<file path="config.mk">
export PLATFORM = ihp-sg13g2
export DESIGN_NAME = dmem_access_ctrl
export DESIGN_NICKNAME = d
export VERILOG_FILES = /design/src/rtl/dmem_ctrl_pkg.sv /design/src/rtl/mem_lane_align.sv /design/src/rtl/dmem_access_ctrl.sv
export SDC_FILE = /design/constraint.sdc
export NUM_CORES = 1
export LEC_CHECK = 0
export CAP_MARGIN = 20
export CORE_ASPECT_RATIO = 0.9
export CORE_UTILIZATION = 55
export CTS_CLUSTER_SIZE = 6
export DETAILED_ROUTE_END_ITERATION = 7
export DONT_BUFFER_PORTS = 1
export HOLD_SLACK_MARGIN = 0.03
export PLACE_DENSITY = 0.77
export REMOVE_ABC_BUFFERS = 1
export SLEW_MARGIN = 30
export SYNTH_ARGS = -nofsm -noshare
export SYNTH_HDL_FRONTEND = slang
export SYNTH_SLANG_ARGS = --single-unit
</file>
<file path="constraint.sdc">
create_clock -name clk -period 3.5 [get_ports clk]
set_input_delay 0.35 -clock clk [delete_from_list [all_inputs] [get_ports clk]]
set_output_delay 0.35 -clock clk [all_outputs]
set_load 0.005 [all_outputs]
</file>
<file path="src/rtl/dmem_ctrl_pkg.sv">
// Shared encodings for the data-memory access controller: access sizes, FSM states, latched request.
// Also holds the access legality check used at request acceptance.
package dmem_ctrl_pkg;

  localparam int DMEM_WORDS = 64;

  typedef enum logic [1:0] {
    SZ_B = 2'b00,
    SZ_H = 2'b01,
    SZ_W = 2'b10,
    SZ_X = 2'b11
  } size_e;

  typedef enum logic [1:0] {
    ST_IDLE = 2'b00,
    ST_RD   = 2'b01,
    ST_WR   = 2'b10,
    ST_RESP = 2'b11
  } state_e;

  typedef struct packed {
    logic        port;
    logic        we;
    size_e       size;
    logic        uns;
    logic [31:0] addr;
    logic [31:0] wdata;
  } acc_t;

  function automatic logic access_bad(input size_e size, input logic [31:0] addr,
                                      input int mem_words);
    logic bad;
    bad = (size == SZ_X)
        | ((size == SZ_H) & addr[0])
        | ((size == SZ_W) & (addr[1:0] != 2'b00))
        | ({2'b00, addr[31:2]} >= 32'(mem_words));
    return bad;
  endfunction

endpackage

</file>
<file path="src/rtl/mem_lane_align.sv">
// Combinational byte-lane steering: extracts/extends sub-word loads and merges sub-word stores
// into the current memory word (little-endian lanes).
module mem_lane_align
  import dmem_ctrl_pkg::*;
(
  input  size_e       size,
  input  logic [1:0]  off,
  input  logic        uns,
  input  logic [31:0] mem_word,
  input  logic [31:0] wdata,
  output logic [31:0] load_data,
  output logic [31:0] store_word
);

  logic [7:0]  byte_sel;
  logic [15:0] half_sel;

  always_comb begin
    byte_sel = mem_word[7:0];
    case (off)
      2'd1:    byte_sel = mem_word[15:8];
      2'd2:    byte_sel = mem_word[23:16];
      2'd3:    byte_sel = mem_word[31:24];
      default: byte_sel = mem_word[7:0];
    endcase
    half_sel = off[1] ? mem_word[31:16] : mem_word[15:0];
  end

  always_comb begin
    load_data = mem_word;
    case (size)
      SZ_B:    load_data = uns ? {24'h0, byte_sel} : {{24{byte_sel[7]}}, byte_sel};
      SZ_H:    load_data = uns ? {16'h0, half_sel} : {{16{half_sel[15]}}, half_sel};
      default: load_data = mem_word;
    endcase
  end

  always_comb begin
    store_word = mem_word;
    case (size)
      SZ_B: begin
        case (off)
          2'd0:    store_word[7:0]   = wdata[7:0];
          2'd1:    store_word[15:8]  = wdata[7:0];
          2'd2:    store_word[23:16] = wdata[7:0];
          default: store_word[31:24] = wdata[7:0];
        endcase
      end
      SZ_H: begin
        if (off[1]) store_word[31:16] = wdata[15:0];
        else        store_word[15:0]  = wdata[15:0];
      end
      default: store_word = wdata;
    endcase
  end

endmodule

</file>
<file path="src/rtl/dmem_access_ctrl.sv">
// Two-port round-robin sequencer in front of a single-port async-read data memory.
// gnt after 2 cycles (load, word store), 3 (sub-word store, read-modify-write) or 1 (rejected).
module dmem_access_ctrl
  import dmem_ctrl_pkg::*;
#(
  parameter int MEM_WORDS = DMEM_WORDS
) (
  input  logic        clk,
  input  logic        rst,
  input  logic        req0,
  input  logic        req1,
  input  logic        we0,
  input  logic        we1,
  input  logic [1:0]  size0,
  input  logic [1:0]  size1,
  input  logic        uns0,
  input  logic        uns1,
  input  logic [31:0] addr0,
  input  logic [31:0] addr1,
  input  logic [31:0] wdata0,
  input  logic [31:0] wdata1,
  output logic        gnt0,
  output logic        gnt1,
  output logic [31:0] rdata,
  output logic        err,
  output logic        busy,
  output logic [31:0] mem_addr,
  output logic [31:0] mem_wdata,
  output logic        mem_we,
  input  logic [31:0] mem_rdata
);

  state_e      state_q, state_d;
  logic        rr_last_q, rr_last_d;
  acc_t        acc_q, acc_d;
  logic [31:0] word_q, word_d;
  logic [31:0] rdata_q, rdata_d;
  logic        err_q, err_d;
  logic        gnt0_q, gnt0_d;
  logic        gnt1_q, gnt1_d;

  logic        sel1;
  acc_t        cand;
  logic [31:0] load_data;
  logic [31:0] store_word;

  // On contention, serve the port that was not served last.
  always_comb begin
    sel1       = req1 & (~req0 | ~rr_last_q);
    cand.port  = sel1;
    cand.we    = sel1 ? we1 : we0;
    cand.size  = size_e'(sel1 ? size1 : size0);
    cand.uns   = sel1 ? uns1 : uns0;
    cand.addr  = sel1 ? addr1 : addr0;
    cand.wdata = sel1 ? wdata1 : wdata0;
  end

  mem_lane_align u_align (
    .size      (acc_q.size),
    .off       (acc_q.addr[1:0]),
    .uns       (acc_q.uns),
    .mem_word  (mem_rdata),
    .wdata     (acc_q.wdata),
    .load_data (load_data),
    .store_word(store_word)
  );

  always_comb begin
    state_d   = state_q;
    rr_last_d = rr_last_q;
    acc_d     = acc_q;
    word_d    = word_q;
    rdata_d   = rdata_q;
    err_d     = err_q;
    case (state_q)
      ST_IDLE: begin
        if (req0 | req1) begin
          acc_d     = cand;
          rr_last_d = sel1;
          rdata_d   = 32'h0;
          err_d     = 1'b0;
          word_d    = cand.wdata;
          if (access_bad(cand.size, cand.addr, MEM_WORDS)) begin
            err_d   = 1'b1;
            state_d = ST_RESP;
          end else if (!cand.we) begin
            state_d = ST_RD;
          end else if (cand.size == SZ_W) begin
            state_d = ST_WR;
          end else begin
            state_d = ST_RD;
          end
        end
      end
      ST_RD: begin
        if (acc_q.we) begin
          word_d  = store_word;
          state_d = ST_WR;
        end else begin
          word_d  = mem_rdata;
          rdata_d = load_data;
          state_d = ST_RESP;
        end
      end
      ST_WR:   state_d = ST_RESP;
      default: state_d = ST_IDLE;
    endcase
    // gnt is registered so it lines up exactly with the RESP cycle.
    gnt0_d = (state_d == ST_RESP) & ~acc_d.port;
    gnt1_d = (state_d == ST_RESP) &  acc_d.port;
  end

  always_ff @(posedge clk) begin
    if (rst) begin
      state_q   <= ST_IDLE;
      rr_last_q <= 1'b1;
      acc_q     <= '0;
      word_q    <= 32'h0;
      rdata_q   <= 32'h0;
      err_q     <= 1'b0;
      gnt0_q    <= 1'b0;
      gnt1_q    <= 1'b0;
    end else begin
      state_q   <= state_d;
      rr_last_q <= rr_last_d;
      acc_q     <= acc_d;
      word_q    <= word_d;
      rdata_q   <= rdata_d;
      err_q     <= err_d;
      gnt0_q    <= gnt0_d;
      gnt1_q    <= gnt1_d;
    end
  end

  assign gnt0      = gnt0_q;
  assign gnt1      = gnt1_q;
  assign rdata     = rdata_q;
  assign err       = err_q;
  assign busy      = (state_q != ST_IDLE);
  assign mem_addr  = {acc_q.addr[31:2], 2'b00};
  assign mem_wdata = word_q;
  // Gated by rst so a reset landing mid-store never commits a partial write.
  assign mem_we    = (state_q == ST_WR) & ~rst;

endmodule
</file>
-- Yosys cells after proc, flatten, opt, wreduce, memory -nomap -nowiden
Index checks and enable logic that the tools add are counted.
- register bits after elaboration: 139
- input bits: 172
- logic and storage cells: 83
- $lt $le $gt $ge: 1
- equal/unequal tests: 12
- muxes and demuxes: 32
- bitwise gates (word level): 15
- reduce and logical (&&, ||, !) cells: 10
- operator list (cell ; number):
    32-bit two-way mux ; 8
    32-bit one-hot mux with 2 select lines ; 4
    69-bit two-way mux ; 2
    16-bit two-way mux ; 3
    8-bit two-way mux ; 4
    30-bit by 7-bit greater-or-equal comparator with 1-bit output, second input constant ; 1
    8-bit one-hot mux with 3 select lines ; 1
    2-bit equality test, second input constant ; 6
    2-bit two-way mux ; 5
    2-bit by 1-bit equality test with 1-bit output, second input constant ; 4
    1-bit bitwise AND ; 6
    2-bit zero test ; 3
    2-bit one-hot mux with 3 select lines ; 1
    2-bit nonzero test ; 3
    1-bit OR ; 5
    1-bit two-way mux ; 4
    2-bit inequality test, second input constant ; 2
    1-bit NOT ; 4
    2-bit AND reduction ; 2
    3-bit AND reduction ; 1
    3-bit OR reduction ; 1

-- Longest topological paths before layout
Gate-level depths: netlist (run 1).
- word-level depth: 14
- depth in mapped cells: 10

-- Hierarchy
From an unflattened synthesis (run 1), not the netlist that was laid out.
- cells, all modules: 1145
- area total of the unflattened synthesis: 16461.7 um^2
- by module, submodules not included (module ; instances ; cells an instance ; area each (um^2) ; sequential area each (um^2)):
    dmem_access_ctrl ; 1 ; 913 ; 13976.9 ; 6809.4
    mem_lane_align ; 1 ; 232 ; 2484.7 ; 0.0

-- Worst setup path after synthesis (run 1)
OpenSTA, ideal clock, no wires.
- kind: input to register
- start point: in req0
- end point: reg word_q[29], in the netlist mem_wdata[29]
- data arrival time: 1098 ps
- path slack: 2274 ps
- stages: 7
- path buffers: 2
- cell sequence: nand2_1 and2_1 buf_2 buf_4 mux2_1 a221oi_1 a21oi_1
- longest elaborated chain between the ends: 6
- elaborated cells on any way between the ends: 9
- ends and longest elaborated chain (element ; line ; text):
    start, declared ; dmem_access_ctrl.sv:10 ; input logic req0,
    1-bit NOT ; dmem_access_ctrl.sv:49 ; sel1 = req1 & (~req0 | ~rr_last_q);
    1-bit OR ; dmem_access_ctrl.sv:49 ;
    1-bit bitwise AND ; dmem_access_ctrl.sv:49 ;
    32-bit two-way mux ; dmem_access_ctrl.sv:55 ; cand.wdata = sel1 ? wdata1 : wdata0;
    32-bit two-way mux ; dmem_access_ctrl.sv:77 ; if (req0 | req1) begin
    32-bit one-hot mux with 2 select lines ; dmem_access_ctrl.sv:75 ; case (state_q)
    end signal, assigned ; dmem_access_ctrl.sv:127 ; word_q <= word_d;
    end, declared ; dmem_access_ctrl.sv:36 ; logic [31:0] word_q, word_d;
Several ways; a longest one is shown, not always the timed one. The select of a mux whose other input is x is not followed.
A chain may end at the register's enable or synchronous reset.

-- Final worst setup path (run 1)
- start point: reg rr_last_q
- end point: reg word_q[23], in the netlist mem_wdata[23]
- longest elaborated chain between the ends: 6
- ends and longest elaborated chain (element ; line ; text):
    start, declared ; dmem_access_ctrl.sv:34 ; logic rr_last_q, rr_last_d;
    start signal, assigned ; dmem_access_ctrl.sv:125 ; rr_last_q <= rr_last_d;
    1-bit NOT ; dmem_access_ctrl.sv:49 ;
    1-bit OR ; dmem_access_ctrl.sv:49 ;
    1-bit bitwise AND ; dmem_access_ctrl.sv:49 ;
    32-bit two-way mux ; dmem_access_ctrl.sv:55 ;
    32-bit two-way mux ; dmem_access_ctrl.sv:77 ;
    32-bit one-hot mux with 2 select lines ; dmem_access_ctrl.sv:75 ;
Every way passes these cells. The select of a mux whose other input is x is not followed.

==> results of run 1 <==
[state kept, by name, summed over array words and instances, names as in the netlist]
register	flops
acc_q	39
mem_wdata	32
rdata	32
mem_addr	30
state_q	2
err	1
gnt0	1
gnt1	1
rr_last_q	1
[path summary, 6_finish.rpt]
| kind | to | slack, ps | start | cells after the start |
|---|---|---|---|---|
| worst max register to register | mem_wdata[23] | 1600 | rr_last_q | 8 |
| worst min register to register | acc_q[25] | 310 | acc_q[25] | 2 |
| worst min-delay path | mem_addr[7] | 50 | rst | 1 |
| worst max-delay path | mem_wdata[23] | 1600 | rr_last_q | 8 |
[per-stage QoR]
step / instance area, um2 / cells
3_5_place_dp: 15960 / 1109
4_1_cts: 17530 / 1169
5_1_grt: 17530 / 1169
2_1_floorplan: 15290 / 1017
6_report: 17530 / 1169
3_3_place_gp: 15960 / 1109
[cell type report]
type	count	area, um2
sequential	139	6809
inverter	39	212.3
clock inverter	11	59.88
timing repair buffer	92	667.7
fill	1383	9776
clock buffer	49	1504
tie	141	1023
multi-input combinational	698	7249
[power breakdown]
part           internal, mW  switching, mW  total [mW]
sequential             2.54          0.173        2.72
clock                  1.36          0.591        1.95
combinational         0.339          0.565       0.904
total                  4.25           1.33        5.57
[logic make-up after synthesis]
family	count (synthesis)
compound gates	257
flops	139
buf+inv	173
simple gates	364
other cells	2
mux	77
[routing by layer]
metal | vias to the layer above | GRT usage | part of all wire
Metal1 | 3814 | - | -
Metal2 | 3639 | 0.2942 | 0.48
Metal3 | 248 | 0.2118 | 0.48
Metal4 | 0 | 0.002760 | 0.037
Metal5 | - | 0 | 0
[cell usage in the layout (no fill, tap or decap)]
master and count:
nand2b_1 2, tielo 2, nor2_2 4, and2_1 24, mux2_1 76, nand2_1 39, nor3_1 94, or4_1 2
dfrbpq_1 139, a221oi_1 43, or2_1 4, nand3_1 18, nand2b_2 1, a21o_1 10, mux4_1 1, o21ai_1 55
nor2b_1 5, tiehi 139, buf_8 33, nor2_1 144, a21oi_2 13, nand3b_1 3, nor3_2 1, buf_1 92
inv_1 50, nand4_1 4, nand2_2 1, and3_1 10, a22oi_1 48, a21oi_1 88, nor4_1 8, buf_16 16
==> impl_results.md, run 1 <==
* Post-CTS setup buffers at 0
* Hold slack at approximately 49 ps
* Multiplexer area fraction after synthesis at 0.09157
* WL/cell at 33.34 um
* CP Capture Type: flop
* Ys flop type: dfrbpq_1
* Number of CTS-inserted buffers at just under 50
* Buf+Inv Stages, Crit Path at 3
* Sequential-to-total area share from yosys stat at 0.4400
* DR iter-0 viols at roughly 570
* Worst slack, placed at 1476 ps
* Worst Setup Start Kind: flop
* Number of tapcells at 0
* RSZ-0062 raised after global routing: no
* Final setup margin at around 1600 ps
* Initial antenna violation count at 0
* Maximum clock insertion buffer count at 3
* Min cycle time layout at roughly 1900 ps
* Crit path kind: reg2reg
* Wire length on Metal3 at 18870 um
* Power Total at between 5 and 6 mW
* Synthesis warning total at 1
* Synth area leaders: dfrbpq_1, mux2_1, nor2_1, nor3_1, a21oi_1
* Count leader, synth: nor2_1
* Arr. time, crit path at ~2100 ps
* HP Class: in2reg
* Root buf cell: buf_8
* Starting Density at 0.5669
* RD Place Congestion at 0.6227
* Nets@finish at ~1300
* Peak supply drop at roughly 0.004 V
* First-pass GRT wire length at about 58000 um
* CTS Hold Bufs at 0
* Measured slew at the worst slew-check pin at around 380 ps
* Fin util at 0.6419
* Count of input and output buffers at 0
* Final Skew at around 7.5 ps
* # IOs at approximately 270
* Status: finished, violations left
* CTS sink cnt at 139
* Crit-path leading delay family: buffers and inverters
* PwrDens at between 300 and 400 mW/mm2
* Final Hold Fails at 0
* Area leader, netlist: dfrbpq_1
* Synth unique cells at 33
* Die Y at 194.1 um
* Final period utilization at 0.5422
* Crit path cell chain: nand2_1 -> and2_1 -> buf_1 -> buf_1 -> buf_1 -> mux2_1 -> a221oi_1 -> a21oi_1
* Total Routed Length at about 39000 um
* Slew Limit Fails at 0
* Crit-path slowest cell: buf_1
* Syn Area/Cell at between 15 and 20 um2
* Gr usage total at 0.1248
* Simple-gate portion of the synthesized area at 0.1985
* Metal4 WL at about 1400 um
* Dominant combinational cell family by area after synthesis: simple AND/OR/NAND/NOR gates
* Crit-path max FO at 8
* Required time of the critical path at ~3700 ps
* Violated checks: fanout limit
* Post-synthesis compound-gate area fraction at 0.1782
* Post-synthesis cell area at ~0.015 mm2
* Synthesis-to-layout area growth at 13.24%
* CTS tree: built
* Seq cells post-synth at ~140
* Via count at slightly below 8000
* Post-route setup TNS at 0 ps
* Floorplan core area at between 0.02 and 0.03 mm2
* Post-DP HPWL at between 30000 and 40000 um
* Fraction of layout cells with a size suffix above 1 at 0.05902
* Die Width at 211.8 um
* Largest stage delay on the critical path at between 200 and 300 ps
* Cell repeated most along the worst path: buf_1
* Max-fanout violation count at 1
* Largest net degree at the start of global routing at approximately 110
* Slew HR at 0.8470
* Leakage at around 710 nW
* Final setup violation count at 0
* Max Cap Viol at 0
* Worst skew pair latency at around 370 ps
* Number of vias per cell at 6.588
* Antenna cells at 0
* Synth top area share at 0.4400
* Drc violations at 0
* Xor and xnor fraction of the mapped netlist area at 0
* Total grt overflow at 0
* Post-cts sizing count at 0
* Final ANT Viol Nets at 0
* Router iterations before antenna repair at 4
* Post-Synthesis Cells at 1012
* Vias in the first global route at between 7000 and 8000
* Top cells by count, synth: nor2_1, dfrbpq_1, nor3_1
* DIE AREA at a little over 0.04 mm2
* Clock transition at path regs at around 30 ps
* Cell Rows at 41
* Fmax at around 530 MHz
* H-tree depth at 5
* Metal2 wire length at between 15000 and 20000 um
No activity file was read; power rests on OpenSTA's default activity.
==> run 2: changes to the inputs <==
Settings changed: PLACE_DENSITY 0.77 to 0.8.
Clock period 3.5 ns to 1.6 ns, I/O delays scaled along.
==> run 2 against run 1 <==
The run ends with hold timing, fanout limit unresolved. Fmax up 20%. Worst hold slack got worse by 170 ps. Sequential power rose by 120%. Via count increased by 13%. Clock skew is 1.7 ps lower. Critical path type unchanged.
==> impl_results.md, run 2 (synthesis results as in run 1) <==
* Crit-path leading delay family: buffers and inverters
* Post-DP HPWL at 31290 um (+1.8%)
* Hold slack at -119.6 ps (-168.1 ps)
* Fmax at 631.8 MHz (+20%)
* Buf+Inv Stages, Crit Path at 4 (+1)
* Clock transition at path regs at 30 ps (about the same)
* First-pass GRT wire length at 61550 um (+6.7%)
* Crit-path max FO at 8 (unchanged)
* Final period utilization at 0.9893 (+0.4471)
* Status: finished, violations left
* CP Capture Type: flop
* Floorplan core area at 0.02730 mm2 (unchanged)
* Fin util at 0.7189 (+0.07703)
* Final setup margin at 17.11 ps (-1585 ps)
* R2r setup slk at 20 ps (-1590 ps)
* Gr usage total at 0.1339 (+0.009016)
* Worst Setup Start Kind: flop
* Drc violations at 0 (unchanged)
* Crit-path slowest cell: dlygate4sd3_1
* Via count at 8670 (+13%)
* Violated checks: hold timing, fanout limit
* Max reg flops at 39 (unchanged)
* FF+latch area at 0.006809 mm2 (unchanged)
* Die Width at 211.8 um (unchanged)
* Largest stage delay on the critical path at 410 ps (+120 ps)
* Final setup violation count at 0 (unchanged)
* Measured slew at the worst slew-check pin at 407.5 ps (+23.78 ps)
* Total Routed Length at 45700 um (+17%)
* Multi-input combinational cell area at 0.007268 mm2 (+0.28%)
* PwrDens at 649.4 mW/mm2 (+100%)
* Starting Density at 0.5669 (unchanged)
* Arr. time, crit path at 1840 ps (-290 ps)
* Initial antenna violation count at 0 (unchanged)
* Worst hold path startpoint: rst
* Worst r2r src: state_q[1]
* WL/cell at 35.15 um (+5.4%)
* Peak supply drop at 0.01056 V (+170%)
* Maximum clock insertion buffer count at 3 (unchanged)
* Router iterations before antenna repair at 4 (unchanged)
* Number of CTS-inserted buffers at 49 (unchanged)
* Slew HR at 0.8375 (-0.009484)
* CTS sink cnt at 139 (unchanged)
* Required time of the critical path at 1850 ps (-1890 ps)
* Largest net degree at the start of global routing at 113 (unchanged)
* Vias in the first global route at 8097 (+4.2%)
* Crit path kind: reg2reg
* # IOs at 273 (unchanged)
* Power Total at 12.75 mW (+130%)
* Post-route setup TNS at 0 ps (unchanged)
* Hold path endpoint: mem_wdata[3]
* Hold Crit Depth at 1 (unchanged)
* Die Y at 194.1 um (unchanged)
* Slew Limit Fails at 0 (unchanged)
* Crit path cell chain: nor2_2 -> inv_1 -> nor2_2 -> buf_8 -> buf_1 -> nor2_1 -> nor3_1 -> dlygate4sd3_1
* Max-fanout violation count at 3 (+2)
* Worst skew pair latency at 370 ps (about the same)
* DIE AREA at 0.04112 mm2 (unchanged)
* Filler cells at 1192 (-14%)
* Cell repeated most along the worst path: nor2_2
* HP Class: in2reg
* Most common cell after layout, fill and taps aside: nor2_1
* Depth of the most critical reg-to-reg path at 8 (unchanged)
* Number of tapcells at 0 (unchanged)
* Largest Register: acc_q
* Fraction of layout cells with a size suffix above 1 at 0.07615 (+0.01713)
* Number of vias per cell at 6.669 (+1.2%)
* Leakage at 632.4 nW (-11%)
* Synthesis-to-layout area growth at 26.82%
* Commonest cells after routing, fill and taps aside: nor2_1, dfrbpq_1, tiehi
* Final Hold Fails at 24 (+24)
* H-tree depth at 5 (unchanged)
* Max Cap Viol at 0 (unchanged)
* Root buf cell: buf_8
* Antenna cells at 0 (unchanged)
* DR iter-0 viols at 772 (+36%)
* Final Skew at 5.854 ps (-1.690 ps)
* Min cycle time layout at 1583 ps (-314.8 ps)
* Final ANT Viol Nets at 0 (unchanged)
* Cell Rows at 41 (unchanged)
* Worst slack, placed at 171.6 ps (-1305 ps)
* Count of input and output buffers at 0 (unchanged)
* RR Endpoint: mem_addr[28]
* Nets@finish at 1463 (+9.8%)
* RD Place Congestion at 0.6252 (+0.40%)
* CTS tree: built
* Total grt overflow at 0 (unchanged)
## run 2: worst max-delay path by stage
stage | from | end | slack (ps) | cells past startpoint
floorplan | state_q[0] | acc_q[32] | -660 | 5
global placement | acc_q[33] | rdata[7] | 250 | 6
detailed placement | rr_last_q | mem_wdata[24] | 170 | 7
CTS | acc_q[65] | mem_wdata[4] | 6 | 8
global route | state_q[1] | mem_addr[28] | -20 | 8
finish | state_q[1] | mem_addr[28] | 20 | 8
## run 2: timing repair
item / 4_1_cts / 5_1_grt
endpoints found under the hold margin: 134 / 68
hold buffers: 52 / 60
resized for setup: 0 / 15
setup buffers: 0 / 3
setup endpoints to repair: 0 / 23
## run 2: through the flow
stage / cells / cell area (um2) / hold WS (ps)
CTS: 1237 / 18550 / -137.9
floorplan: 1017 / 15290 / 209.9
detailed placement: 1125 / 16140 / 253.0
global placement: 1125 / 16140 / 254.7
global route: 1300 / 19630 / -66.55
finish: 1300 / 19630 / -119.6
## run 2: area by class of cell
cell class              count  area share
repair buffers            223      0.1400
clock inverters            11    0.003050
tie cells                 141     0.05214
inverters                  39     0.01091
multi-input cells         698      0.3703
flip-flops and latches    139      0.3469
clock buffers              49     0.07663
## run 2: report_power, final
group	switching (mW)	internal, mW
registers	0.398	5.56
logic	1.41	1.05
clock network	1.34	2.98
## run 2: metal layers
metal   routed length, um  GRT usage
Metal2              21610     0.3187
Metal3              20790     0.2195
Metal4               3268   0.009824
Metal5                 32          0
==> run 3: changes to the inputs <==
Settings changed: CTS_BUF_LIST set to sg13g2_buf_4 sg13g2_buf_8.
==> run 3 against run 2 <==
The flow finishes with violations (fanout limit). Via count is 7.3% lower. First-iteration DRC count shrank 14%. Worst setup slack improved by 120 ps. Critical path depth decreased by 1. Non-clock buffer count decreased by 71. Combinational power down 12%. Core utilization is 6.3 points lower. Count of clock-buffer cells in the layout is the same. Clock skew about the same. Worst hold slack improved by 160 ps. Clock power down 20%. Critical path type unchanged.
==> impl_results.md, run 3 (synthesis results as in run 1) <==
* Worst Setup Start Kind: flop
* WL/cell at 34.24 um (-2.6%)
* Crit-path max FO at 8 (unchanged)
* Number of vias per cell at 6.543 (-1.9%)
* Die Y at 194.1 um (unchanged)
* Initial antenna violation count at 0 (unchanged)
* Post-DP HPWL at 31290 um (unchanged)
* Most common cell after layout, fill and taps aside: nor2_1
* Die Width at 211.8 um (unchanged)
* Final setup violation count at 0 (unchanged)
* Number of CTS-inserted buffers at 49 (unchanged)
* Arr. time, crit path at 1640 ps (-200 ps)
* Min cycle time layout at 1463 ps (-120.2 ps)
* Final Skew at 5.845 ps (-0.009220 ps)
* Violated checks: fanout limit
* Worst slack, placed at 171.6 ps (unchanged)
* Number of tapcells at 0 (unchanged)
* Via count at 8041 (-7.3%)
* Measured slew at the worst slew-check pin at 412.5 ps (+4.987 ps)
* Status: finished, violations left
* HP Class: in2reg
* Post-CTS setup buffers at 0 (unchanged)
* Vias in the first global route at 7923 (-2.1%)
* Nets@finish at 1392 (-4.9%)
* First-pass GRT wire length at 59950 um (-2.6%)
* Fmax at 683.7 MHz (+8.2%)
* Total grt overflow at 0 (unchanged)
* Max Cap Viol at 0 (unchanged)
* RR Endpoint: mem_wdata[8]
* Synthesis-to-layout area growth at 15.73%
* CP Capture Type: flop
* Post-route setup TNS at 0 ps (unchanged)
* Slew HR at 0.8355 (-0.001989)
* Gr usage total at 0.1301 (-0.003793)
* PwrDens at 645.5 mW/mm2 (-0.60%)
* Clock transition at path regs at 20 ps (about the same)
* Count of input and output buffers at 0 (unchanged)
* DR iter-0 viols at 663 (-14%)
* Largest net degree at the start of global routing at 45 (-60%)
* Cell Rows at 41 (unchanged)
* Hold slack at 44.64 ps (+164.2 ps)
* Worst skew pair latency at 310 ps (-60 ps)
* Starting Density at 0.5669 (unchanged)
* Antenna cells at 0 (unchanged)
* Maximum clock insertion buffer count at 3 (unchanged)
* Slew Limit Fails at 0 (unchanged)
* RSZ-0062 raised after global routing: no
* CTS tree: built
* DIE AREA at 0.04112 mm2 (unchanged)
* Max reg flops at 39 (unchanged)
* Final setup margin at 137.3 ps (+120.2 ps)
* Required time of the critical path at 1770 ps (-80 ps)
* Root buf cell: buf_8
* Depth of the most critical reg-to-reg path at 7 (-1)
* Crit path kind: reg2reg
* Crit path cell chain: nand2_1 -> and2_1 -> buf_2 -> buf_2 -> mux2_1 -> a221oi_1 -> a21oi_1
* Worst r2r src: rr_last_q
* Final Hold Fails at 0 (-100%)
* Floorplan core area at 0.02730 mm2 (unchanged)
* Final period utilization at 0.9142 (-0.07511)
* Final ANT Viol Nets at 0 (unchanged)
* # IOs at 273 (unchanged)
* Leakage at 680.7 nW (+7.6%)
* H-tree depth at 5 (unchanged)
* Hold Crit Depth at 2 (+1)
* Power Total at 11.56 mW (-9.3%)
* Hold path endpoint: rdata[27]
* Total Routed Length at 42090 um (-7.9%)
* Fraction of layout cells with a size suffix above 1 at 0.06916 (-0.006992)
* Largest stage delay on the critical path at 210 ps (-200 ps)
* Drc violations at 0 (unchanged)
* R2r setup slk at 140 ps (+120 ps)
* RD Place Congestion at 0.6252 (unchanged)
* Cell repeated most along the worst path: buf_2
* Router iterations before antenna repair at 5 (+1)
* Fin util at 0.6561 (-0.06287)
* Max-fanout violation count at 1 (-2)
* CTS sink cnt at 139 (unchanged)
* Crit-path slowest cell: mux2_1
* Worst hold path startpoint: mem_rdata[27]
* Post-cts sizing count at 0 (unchanged)
* Commonest cells after routing, fill and taps aside: nor2_1, dfrbpq_1, tiehi
* Largest Register: acc_q
* Peak supply drop at 0.01036 V (-1.9%)
[run 3: worst max-delay path by stage]
stage	startpoint	endpoint	slack (ps)
floorplan	state_q[0]	acc_q[32]	-660
global placement	acc_q[33]	rdata[7]	250
detailed placement	rr_last_q	mem_wdata[24]	170
CTS	rr_last_q	mem_wdata[8]	140
global route	rr_last_q	mem_wdata[8]	40
finish	rr_last_q	mem_wdata[8]	140
[run 3: critical path: cells and delay by family, from the launching register on]
kind,cells,cell delay (ps)
buf+inv,2,390
simple gates,2,240
mux,1,210
flops,1,180
compound gates,2,300
[run 3: what timing repair did]
item / 4_1_cts / 5_1_grt
endpoints found under the setup margin: 0 / 0
hold endpoints to repair: 63 / 2
hold buffers: 24 / 2
[run 3: metal layers]
layer,wire length [um],up-vias,share of wire,GRT usage
Metal1,-,3937,-,-
Metal2,19640,3719,0.47,0.3062
Metal3,19870,383,0.47,0.2180
Metal4,2563,2,0.061,0.006734
Metal5,9,-,0.00021,0
[run 3: power breakdown]
group	total, mW	internal [mW]	switching, mW
clock network	3.45	2.26	1.19
registers	5.95	5.56	0.387
logic	2.16	0.829	1.33
total	11.6	8.65	2.91
[run 3: cell type report]
type	count	area [um2]
tie cells	141	1023
repair buffers	152	1403
inverters	39	212.3
clock inverters	11	59.88
flip-flops and latches	139	6809
multi-input cells	698	7249
fillers	1388	9390
clock buffers	49	1156
[run 3: stage by stage]
step | area [um2] | cells
3_5_place_dp | 16140 | 1125
2_1_floorplan | 15290 | 1017
6_report | 17910 | 1229
4_1_cts | 17750 | 1209
5_1_grt | 17910 | 1229
3_3_place_gp | 16140 | 1125
